==> src/rtl/s1_share_arbiter_pkg.sv <==
// Shared types and constants for the s1-cell share arbiter.
package s1_share_arbiter_pkg;

  localparam int NREQ  = 4;
  localparam int SEL_W = 2;

  typedef enum logic [1:0] {
    IDLE  = 2'b00,
    GRANT = 2'b01,
    CLEAR = 2'b10
  } state_t;

  // One-hot grant vector for a requester index.
  function automatic logic [NREQ-1:0] onehot(input logic [SEL_W-1:0] idx);
    return NREQ'(1) << idx;
  endfunction

endpackage

==> src/rtl/s1_share_arbiter_rr_pick.sv <==
// Rotating priority encoder: first requester at or after ptr, wrapping mod 4.
module rr_pick
  import s1_share_arbiter_pkg::*;
(
  input  logic [NREQ-1:0]  req,
  input  logic [SEL_W-1:0] ptr,
  output logic [SEL_W-1:0] idx,
  output logic             any
);

  // Scan from the farthest offset down so the nearest requester to ptr wins.
  always_comb begin
    idx = '0;
    any = 1'b0;
    for (int k = NREQ - 1; k >= 0; k--) begin
      if (req[ptr + SEL_W'(k)]) begin
        idx = ptr + SEL_W'(k);
        any = 1'b1;
      end
    end
  end

endmodule

==> src/rtl/s1_share_arbiter.sv <==
// Round-robin owner of one shared s1-cell register among 4 requesters.
// Drives the cell mux select and a one-cycle clear; flush beats any grant.
//
//   state | meaning
//   IDLE  | no owner, clr_o low, sel keeps last owner
//   GRANT | sel/gnt name the owner, bounded to MAX_HOLD cycles
//   CLEAR | one-cycle clr_o pulse to the shared register, no grant
module s1_share_arbiter
  import s1_share_arbiter_pkg::*;
#(
  parameter int MAX_HOLD = 4,
  parameter int CNT_W    = 3
) (
  input  logic             clk,
  input  logic             clr_n,
  input  logic [NREQ-1:0]  req,
  input  logic             flush,
  output logic [NREQ-1:0]  gnt,
  output logic [SEL_W-1:0] sel,
  output logic             clr_o,
  output logic             busy
);

  localparam logic [CNT_W-1:0] HOLD_LAST = CNT_W'(MAX_HOLD - 1);

  state_t           state;
  logic [SEL_W-1:0] ptr;
  logic [CNT_W-1:0] hold_cnt;

  logic [SEL_W-1:0] idx_cur;
  logic             any_cur;
  logic [SEL_W-1:0] ptr_rot;
  logic [SEL_W-1:0] idx_rot;
  logic             any_rot;
  logic             release_own;

  // Arbitration from IDLE uses the stored pointer.
  rr_pick u_pick_cur (
    .req (req),
    .ptr (ptr),
    .idx (idx_cur),
    .any (any_cur)
  );

  // Back-to-back handover arbitrates as if ptr had already moved past the owner,
  // so the outgoing owner only wins again when nobody else is asking.
  assign ptr_rot = sel + SEL_W'(1);

  rr_pick u_pick_rot (
    .req (req),
    .ptr (ptr_rot),
    .idx (idx_rot),
    .any (any_rot)
  );

  // sel holds the owner index throughout GRANT.
  assign release_own = !req[sel] || (hold_cnt == HOLD_LAST) || flush;

  // Sequencer: state, pointer, hold counter and all registered outputs.
  always_ff @(posedge clk or negedge clr_n) begin
    if (!clr_n) begin
      state    <= IDLE;
      gnt      <= '0;
      sel      <= '0;
      clr_o    <= 1'b0;
      busy     <= 1'b0;
      ptr      <= '0;
      hold_cnt <= '0;
    end else begin
      case (state)
        IDLE: begin
          if (flush) begin
            state <= CLEAR;
            gnt   <= '0;
            clr_o <= 1'b1;
            busy  <= 1'b1;
          end else if (any_cur) begin
            state    <= GRANT;
            gnt      <= onehot(idx_cur);
            sel      <= idx_cur;
            clr_o    <= 1'b0;
            busy     <= 1'b1;
            hold_cnt <= '0;
          end else begin
            gnt   <= '0;
            clr_o <= 1'b0;
            busy  <= 1'b0;
          end
        end

        GRANT: begin
          if (release_own) begin
            ptr      <= ptr_rot;
            hold_cnt <= '0;
            if (flush) begin
              state <= CLEAR;
              gnt   <= '0;
              clr_o <= 1'b1;
              busy  <= 1'b1;
            end else if (any_rot) begin
              state <= GRANT;
              gnt   <= onehot(idx_rot);
              sel   <= idx_rot;
              clr_o <= 1'b0;
              busy  <= 1'b1;
            end else begin
              state <= IDLE;
              gnt   <= '0;
              clr_o <= 1'b0;
              busy  <= 1'b0;
            end
          end else begin
            hold_cnt <= hold_cnt + CNT_W'(1);
          end
        end

        CLEAR: begin
          state <= IDLE;
          gnt   <= '0;
          clr_o <= 1'b0;
          busy  <= 1'b0;
        end

        default: begin
          state    <= IDLE;
          gnt      <= '0;
          clr_o    <= 1'b0;
          busy     <= 1'b0;
          hold_cnt <= '0;
        end
      endcase
    end
  end

endmodule

==> config.mk <==
export PLATFORM = ihp-sg13g2
export DESIGN_NAME = s1_share_arbiter
export DESIGN_NICKNAME = d
export VERILOG_FILES = /design/src/rtl/s1_share_arbiter_pkg.sv /design/src/rtl/s1_share_arbiter_rr_pick.sv /design/src/rtl/s1_share_arbiter.sv
export SDC_FILE = /design/constraint.sdc
export NUM_CORES = 1
export LEC_CHECK = 0
export BUFFER_PORTS_ARGS = -buffer_cell sg13g2_buf_2
export CAP_MARGIN = 10
export CORE_AREA = 18 18 81 84
export CTS_BUF_LIST = sg13g2_buf_8
export DETAILED_ROUTE_END_ITERATION = 8
export DIE_AREA = 0 0 99 102
export HOLD_SLACK_MARGIN = 0.05
export SLEW_MARGIN = 5
export SYNTH_ARGS = -nofsm -noshare
export SYNTH_HDL_FRONTEND = slang
export SYNTH_SLANG_ARGS = --single-unit
==> constraint.sdc <==
create_clock -name clk -period 2 [get_ports clk]
set_clock_uncertainty 0.1 [all_clocks]
set_input_delay 0.3 -clock clk [delete_from_list [all_inputs] [get_ports clk]]
set_output_delay 0.3 -clock clk [all_outputs]
set_load 0.05 [all_outputs]
==> impl_metrics.ini, run 1 <==
[run_status]
outcome = complete, no violations

[power]
p_per_area_mw_per_mm2 = 581
ir_drop_uv = 2790
leakage_uw = 0.140

[finish]
nets = 132
final-seq-area_sq_um = 735
stdcell_area_sq_mm = 0.00189
drive_gt1_share_pct = 18.5
area_delta_synth_final_pct = 14.5
layout_commonest_cell = dfrbpq_1
multi_input_area_sq_um = 835
fillers = 251
final_cell_mix = 15 x dfrbpq_1, 14 x buf_2, 9 x nand2_1, 9 x o21ai_1, 8 x inv_1
num_antenna_cells = 0

[global_route]
grt_pass1_vias = 806
grt-ovfl-total = 0
antenna_found_initial = 0
grt_max_degree = 9
grt_pass1_wl_um = 4710
grt_usage_pct = 4.29

[setup_path]
worstPathMaxFanout = 8
cp.required_ns = 1.92
start_kind = input port
rr_worst_depth = 6
r2r_setup_slack_ns = 0.66
r2r_end = gnt[2]$_DFFE_PN0P_
crit_type = input port to flop
endpoint = hold_cnt[1]$_DFFE_PN0P_
crit_arrival_ns = 1.33
worst_setup_path_end_kind = flop
setup.worst_path.start = req[1]
r2r-start = sel[0]$_DFFE_PN0P_

[floorplan]
die_y_um = 102
nWellTaps = 0
ios = 15
dieArea_sq_mm = 0.0101
row_count = 17
die_w_um = 99
core_area_sq_mm = 0.00401
start_util_pct = 41.3

[clocking]
cts_hold_buf = 0
cts_tree = built
clock_sinks = 15
clock-root-buffer = buf_8
cts-htree-levels = 2
path_clk_slew_ns = 0.02
numCtsBuffers = 5
clk_path_buf_depth = 2
cts.repair.resized = 0
clock_latency_ns = 0.14
postCtsSetupRepairBufs = 0

[placed_design]
dp_hpwl_um = 2260
portBuffers = 14
gp_congestion = 0.454
place_area_sq_mm = 0.00177

[timing]
finalCritPeriodShare_pct = 70.5
setup_viol_count_final = 0
fin_crit_ns = 1.41
clock.fmax_mhz = 709
worst_pin_slew_ns = 0.294
rsz0062_at_grt = false
finalHoldViolations = 0
drv_fanout = 0
fin_setup_tns_ns = 0
drv_slew = 0
slew_headroom_pct = 88.3

[routing]
wl_per_cell_um = 22.5
drtIter0Drc = 21
postRouteAntennaNets = 0
wl_um = 2790
drtPass1Iterations = 4
drc = 0
via_per_inst = 6.26
vias = 776

[synthesis]
yosys_warnings = 1
ys_types = 29
synth_seq_cells = 15
ys_seq_area_share_pct = 44.4
syn_area_sq_mm = 0.00165
ys.flop_type = dfrbpq_1
netlist_instances = 102
avgSynthCellArea_sq_um = 16.2
synth_nets = 109

[min_path]
min_path_type = flop to flop

[run]
max_cap_viol_count = 0
## logic make-up (layout without fill, tap and decap cells)
logic type / Yosys count / in the layout / synth area share, %
AOI/OAI and AO/OA: 28 / 28 / 18.0
and+or+nand+nor: 44 / 44 / 25.9
muxes: 4 / 4 / 5.70
DFF: 15 / 15 / 44.4
buffers and inverters: 10 / 32 / 5.15
xor gates and xnor gates: 1 / 1 / 0.877
## report_power, final
part	switching (uW)	total, uW	internal (uW)
clock	79.6	264	185
combinational	171	310	139
sequential	44.2	527	482
total	295	1100	806
## registers in the layout (all words and copies together) (netlist names)
name      flops
gnt           4
sel           2
hold_cnt      3
ptr           2
clr_o         1
busy          1
state         2
## synthesized netlist by cell type, types with 3 or more instances
cell / instances / area share (%)
a21o_1: 6 / 4.6
a21oi_1: 5 / 2.7
a22oi_1: 6 / 3.9
and3_1: 4 / 3.1
dfrbpq_1: 15 / 44
inv_1: 7 / 2.3
nand2_1: 9 / 3.9
nand2b_1: 6 / 3.3
nand3_1: 4 / 2.2
nand3b_1: 5 / 3.8
nor2_1: 3 / 1.3
nor2b_1: 3 / 1.6
o21ai_1: 9 / 4.9
## critical path, cell delays in order
cell     delay [ns]
buf_2          0.06
buf_1          0.15
mux4_1         0.20
nand3_1        0.14
nor2_2         0.11
buf_1          0.15
a21o_1         0.13
a21o_1         0.09
## worst min-delay path by stage
| stage | from | endpoint | cells past startpoint |
|---|---|---|---|
| 3_5_place_dp | hold_cnt[2]$_DFFE_PN0P_ | hold_cnt[2]$_DFFE_PN0P_ | 1 |
| 4_1_cts | hold_cnt[2]$_DFFE_PN0P_ | hold_cnt[2]$_DFFE_PN0P_ | 1 |
| 3_3_place_gp | hold_cnt[2]$_DFFE_PN0P_ | hold_cnt[2]$_DFFE_PN0P_ | 1 |
| 6_report | hold_cnt[2]$_DFFE_PN0P_ | hold_cnt[2]$_DFFE_PN0P_ | 1 |
| 2_1_floorplan | hold_cnt[2]$_DFFE_PN0P_ | hold_cnt[2]$_DFFE_PN0P_ | 1 |
| 5_1_grt | hold_cnt[2]$_DFFE_PN0P_ | hold_cnt[2]$_DFFE_PN0P_ | 1 |
## metrics by stage
step           utilization, %  hold slack, ns  worst slack, ns  instances  total power, uW
3_5_place_dp             44.2           0.168            0.448        118              841
2_1_floorplan               -           0.154            0.637        102              784
3_3_place_gp             44.2           0.168            0.504        118              834
4_1_cts                  47.2           0.174            0.588        124             1110
5_1_grt                  47.2           0.185            0.462        124             1160
6_report                 47.2           0.170            0.590        124             1100
## metal layers
layer   wire [um]  vias to the layer above  global-route usage [%]
Metal5          0                        -                       0
Metal4         44                        0                   0.141
Metal3       1150                       10                    6.65
Metal2       1590                      343                    10.8
Metal1          -                      423                       -
## area by class of cell
cell class,instances,area share [%]
clock buffers,5,6.23
inverters,7,2.01
clock inverters,1,0.287
repair buffers,19,8.62
multi-input cells,77,44.1
flip-flops and latches,15,38.8
Power figures use the tool's default switching activity.
==> inputs of run 2 (changes only) <==
--- a/config.mk
+++ b/config.mk
@@ -12,6 +12,7 @@
 export DETAILED_ROUTE_END_ITERATION = 8
 export DIE_AREA = 0 0 99 102
 export HOLD_SLACK_MARGIN = 0.05
+export PLACE_DENSITY = 0.65
 export SLEW_MARGIN = 5
 export SYNTH_ARGS = -nofsm -noshare
 export SYNTH_HDL_FRONTEND = slang
==> constraint.sdc (replaced) <==
create_clock -name clk -period 1.24 [get_ports clk]
set_clock_uncertainty 0.1 [all_clocks]
set_input_delay 0.186 -clock clk [delete_from_list [all_inputs] [get_ports clk]]
set_output_delay 0.186 -clock clk [all_outputs]
set_load 0.05 [all_outputs]
==> run 2 against run 1 <==
Compared with the run above: wire length rose by 4.6%; global-route usage rose by 0.083 points; sequential cell count did not move; critical path type is now flop to flop; largest power group unchanged; clock power rose by 68%; clock-buffer cell count did not move.
==> impl_metrics.ini, run 2 (synthesis gave the netlist of run 1 again) <==
[setup_path]
worstPathMaxFanout = 5
r2r_end = hold_cnt[1]$_DFFE_PN0P_
crit_type = flop to flop
cpLargestDelayFamily = simple AND/OR/NAND/NOR gates
r2r_setup_slack_ns = 0.06
max_stage_delay_ns = 0.21
crit_arrival_ns = 1.10
path_buf_inv = 0
rr_worst_depth = 5
r2r-start = sel[0]$_DFFE_PN0P_
worst_setup_path_end_kind = flop
start_kind = flop
path_cells = mux4_1 -> nand3_1 -> or2_2 -> nor4_2 -> a21o_1
cp.required_ns = 1.16
crit_slowest_cell = dfrbpq_2

[timing]
rsz0062_at_grt = true
slew_headroom_pct = 92.3
fin_crit_ns = 1.18
clock.fmax_mhz = 849
drv_fanout = 0
worst_pin_slew_ns = 0.194
drv_slew = 0
finalHoldViolations = 0
fin_setup_tns_ns = 0
finalCritPeriodShare_pct = 95.0
setup_viol_count_final = 0

[routing]
drc = 0
wl_metal4_um = 26
postRouteAntennaNets = 0
vias = 837
wl_metal2_um = 1620
via_per_inst = 6.11
drtIter0Drc = 33
wl_per_cell_um = 21.3
drtPass1Iterations = 4
wl_metal3_um = 1270
wl_um = 2920

[finish]
num_antenna_cells = 0
nets = 143
stdcell_area_sq_mm = 0.00201
final_core_utilization_pct = 50.2
final_cell_mix = 19 x buf_2, 13 x dfrbpq_1, 11 x buf_1
top_regs = gnt (4), hold_cnt (3)
final-seq-area_sq_um = 738
multi_input_area_sq_um = 849
largest_reg_flops = 4
area_delta_synth_final_pct = 21.6
drive_gt1_share_pct = 23.4
layout_commonest_cell = buf_2
final_cells = 137
fillers = 243
largest_register = gnt

[floorplan]
die_y_um = 102
nWellTaps = 0
die_w_um = 99
ios = 15
row_count = 17
start_util_pct = 41.3
dieArea_sq_mm = 0.0101
core_area_sq_mm = 0.00401

[run_status]
outcome = complete, no violations

[min_path]
min_path_type = input port to flop
holdPathStages = 3
hp-start = flush
hold_end = state[1]$_DFFE_PN0P_

[global_route]
grt_pass1_wl_um = 4800
antenna_found_initial = 0
grt_max_degree = 9
grt_usage_pct = 4.37
grt-ovfl-total = 0
grt_pass1_vias = 867

[placed_design]
dp_hpwl_um = 2290
gp_congestion = 0.456
portBuffers = 14
place_area_sq_mm = 0.00185
placed_cells = 127

[power]
leakage_uw = 0.135
p_seq_share_pct = 46.7
ir_drop_uv = 6790
p_sw_uw = 502
p_comb_share_pct = 29.2
swShare_pct = 27.4
p_per_area_mw_per_mm2 = 912
internal_power_uw = 1330
clkPwrFrac_pct = 24.2
power_uw = 1830

[clocking]
cts-htree-levels = 2
path_clk_slew_ns = 0.02
cts_hold_buf = 0
cts_tree = built
clock_latency_ns = 0.14
clock_sinks = 15
clock-root-buffer = buf_8
numCtsBuffers = 5
clk_path_buf_depth = 2

[run]
max_cap_viol_count = 0
==> run 2: area by class of cell <==
cell class              count  area share (%)
clock buffers               5            5.86
repair buffers             30            12.5
clock inverters             3           0.812
inverters                   7            1.89
flip-flops and latches     15            36.7
multi-input cells          77            42.2
==> run 2: worst max-delay path by stage <==
stage	to	depth (start not counted)	startpoint
3_3_place_gp	hold_cnt[1]$_DFFE_PN0P_	7	req[1]
2_1_floorplan	sel[0]$_DFFE_PN0P_	6	sel[0]$_DFFE_PN0P_
3_5_place_dp	hold_cnt[1]$_DFFE_PN0P_	6	req[2]
5_1_grt	gnt[2]$_DFFE_PN0P_	6	sel[0]$_DFFE_PN0P_
4_1_cts	hold_cnt[1]$_DFFE_PN0P_	5	sel[0]$_DFFE_PN0P_
6_report	hold_cnt[1]$_DFFE_PN0P_	5	sel[0]$_DFFE_PN0P_
==> run 2: per-stage QoR <==
stage	setup WS, ns	hold WS [ns]
finish	0.0621	0.172
global route	-0.00611	0.180
CTS	0.0108	0.167
detailed placement	-0.0147	0.171
global placement	0.0166	0.164
floorplan	-0.0213	0.154
==> run 2: worst register-to-register path, stage by stage (launching register included) <==
cell      delay, ns
dfrbpq_2       0.21
mux4_1         0.21
nand3_1        0.12
or2_2          0.19
nor4_2         0.14
a21o_1         0.10
==> run 2: timing repair <==
| item | in CTS | in global routing |
|---|---|---|
| gates resized for setup | 0 | 3 |
| setup buffers | 0 | 2 |
| setup endpoints to repair | 0 | 3 |
==> run 2: power groups by stage <==
stage	sequential (uW)	combinational, uW	clock [uW]
2_1_floorplan	912	358	0
3_3_place_gp	863	513	0
3_5_place_dp	863	519	0
4_1_cts	859	521	454
5_1_grt	868	587	475
6_report	856	535	443
==> run 2: metal layers <==
layer | GRT usage [%] | share of wire (%) | up-vias
Metal4 | 0 | 0.89 | 0
Metal2 | 10.4 | 56 | 383
Metal3 | 7.36 | 43 | 6
Metal5 | 0 | 0 | -
Metal1 | - | - | 448
==> inputs of run 3 (changes only) <==
--- a/config.mk
+++ b/config.mk
@@ -5,14 +5,13 @@
 export SDC_FILE = /design/constraint.sdc
 export NUM_CORES = 1
 export LEC_CHECK = 0
-export BUFFER_PORTS_ARGS = -buffer_cell sg13g2_buf_2
 export CAP_MARGIN = 10
 export CORE_AREA = 18 18 81 84
 export CTS_BUF_LIST = sg13g2_buf_8
 export DETAILED_ROUTE_END_ITERATION = 8
 export DIE_AREA = 0 0 99 102
+export DONT_BUFFER_PORTS = 1
 export HOLD_SLACK_MARGIN = 0.05
-export PLACE_DENSITY = 0.65
 export SLEW_MARGIN = 5
 export SYNTH_ARGS = -nofsm -noshare
 export SYNTH_HDL_FRONTEND = slang
==> run 3 against run 2 <==
Compared with the run above: the flow now finishes with violations (fanout limit); global-route usage shrank 0.083 points; sequential cell count did not move; critical path depth is the same; wire length is 0.41% higher; final area is 7.3% lower; die area stayed put; final cell count shrank 13%; sequential share of layout area is 2.9 points higher; critical path type unchanged; critical endpoint is now sel[0]$_DFFE_PN0P_; largest power group unchanged; highest routed layer unchanged.
==> impl_metrics.ini, run 3 (synthesis gave the netlist of run 1 again) <==
[finish]
largest_register = gnt
largest_reg_flops = 4
layout_commonest_cell = dfrbpq_1
final-seq-area_sq_um = 738
num_antenna_cells = 0
final_core_utilization_pct = 46.5
fillers = 243
nets = 125
final_cell_mix = 13 x dfrbpq_1, 10 x inv_1, 10 x buf_1
multi_input_area_sq_um = 849
final_cells = 119
area_delta_synth_final_pct = 12.7
top_regs = gnt (4), hold_cnt (3)
drive_gt1_share_pct = 10.9

[timing]
slew_headroom_pct = 88.4
clock.fmax_mhz = 830
finalCritPeriodShare_pct = 97.1
rsz0062_at_grt = true
fin_crit_ns = 1.20
fin_setup_tns_ns = 0
worst_pin_slew_ns = 0.292
drv_slew = 0
finalHoldViolations = 0
setup_viol_count_final = 0
drv_fanout = 1

[placed_design]
gp_congestion = 0.447
dp_hpwl_um = 2260
placed_cells = 104
portBuffers = 0

[setup_path]
r2r-start = sel[0]$_DFFE_PN0P_
start_kind = flop
r2r_setup_slack_ns = 0.04
crit_arrival_ns = 1.12
worstPathMaxFanout = 5
crit_type = flop to flop
r2r_end = sel[0]$_DFFE_PN0P_
worst_setup_path_end_kind = flop
cp.required_ns = 1.15
rr_worst_depth = 5

[min_path]
hp-start = flush
holdPathStages = 2
hold_end = state[1]$_DFFE_PN0P_
min_path_type = input port to flop

[floorplan]
row_count = 17
core_area_sq_mm = 0.00401
die_w_um = 99
nWellTaps = 0
dieArea_sq_mm = 0.0101
start_util_pct = 41.3
die_y_um = 102
ios = 15

[global_route]
grt_max_degree = 11
grt_pass1_wl_um = 4570
antenna_found_initial = 0
grt_pass1_vias = 752
grt_usage_pct = 4.29
grt-ovfl-total = 0

[routing]
postRouteAntennaNets = 0
wl_metal2_um = 1630
wl_per_cell_um = 24.6
wl_metal4_um = 91
drtPass1Iterations = 4
wl_metal3_um = 1210
drtIter0Drc = 63
drc = 0
highest_layer = Metal4
wl_um = 2930
vias = 817
via_per_inst = 6.87

[run_status]
violations = fanout limit
outcome = finished with violations

[clocking]
clock_latency_ns = 0.14
cts-htree-levels = 2
path_clk_slew_ns = 0.02
clock-root-buffer = buf_8
cts_tree = built
clk_path_buf_depth = 2
numCtsBuffers = 5
clock_sinks = 15

[run]
max_cap_viol_count = 0

[power]
ir_drop_uv = 4200
p_per_area_mw_per_mm2 = 955
leakage_uw = 0.143
[run 3: cell types whose count changed in the layout (fill, tap and decap cells not counted)]
cell | before | now
buf_2 | 19 | 0
dlygate4sd3_1 | 0 | 2
buf_1 | 11 | 10
[run 3: worst max-delay path by stage]
stage,startpoint,end,slack (ns),cells past startpoint
global placement,sel[0]$_DFFE_PN0P_,hold_cnt[1]$_DFFE_PN0P_,0.08,5
finish,sel[0]$_DFFE_PN0P_,sel[0]$_DFFE_PN0P_,0.04,5
detailed placement,sel[0]$_DFFE_PN0P_,hold_cnt[1]$_DFFE_PN0P_,0.03,5
global route,sel[0]$_DFFE_PN0P_,sel[0]$_DFFE_PN0P_,-0.02,5
CTS,sel[0]$_DFFE_PN0P_,hold_cnt[1]$_DFFE_PN0P_,0.02,5
floorplan,sel[0]$_DFFE_PN0P_,sel[0]$_DFFE_PN0P_,-0.02,6
[run 3: critical path, stage by stage, from the launching register on]
cell      delay [ns]
dfrbpq_2        0.20
mux4_1          0.21
nand3_1         0.14
or2_2           0.20
nand2_2         0.05
mux2_2          0.18
[run 3: final cells by class]
cell class | instances | area share [%]
multi-input cells | 77 | 45.5
repair buffers | 12 | 5.64
clock inverters | 3 | 0.875
flip-flops and latches | 15 | 39.6
clock buffers | 5 | 6.32
inverters | 7 | 2.04
[run 3: metal layers]
metal | track usage (%) | vias to the layer above
Metal1 | - | 415
Metal2 | 11.1 | 376
Metal3 | 6.50 | 26
Metal4 | 0 | 0
Metal5 | 0 | -
[run 3: repair_timing]
item | 4_1_cts | 5_1_grt
setup endpoints to repair | 0 | 5
hold buffers | 1 | 1
hold endpoints to repair | 6 | 9
setup buffers | 0 | 5
gates resized for setup | 0 | 1
[run 3: power breakdown]
group | total [uW] | switching [uW] | internal, uW
logic | 445 | 237 | 208
clock network | 440 | 137 | 303
registers | 897 | 113 | 784
[run 3: stage by stage]
stage	hold slack [ns]	instance area [sq um]	power, uW	worst slack [ns]
after floorplan	0.154	1660	1270	-0.0213
after global placement	0.166	1650	1320	0.0805
after detailed placement	0.169	1650	1330	0.0294
after CTS	0.0508	1800	1780	0.0212
after global routing	0.0933	1870	1870	-0.0152
final	0.0907	1870	1780	0.0357
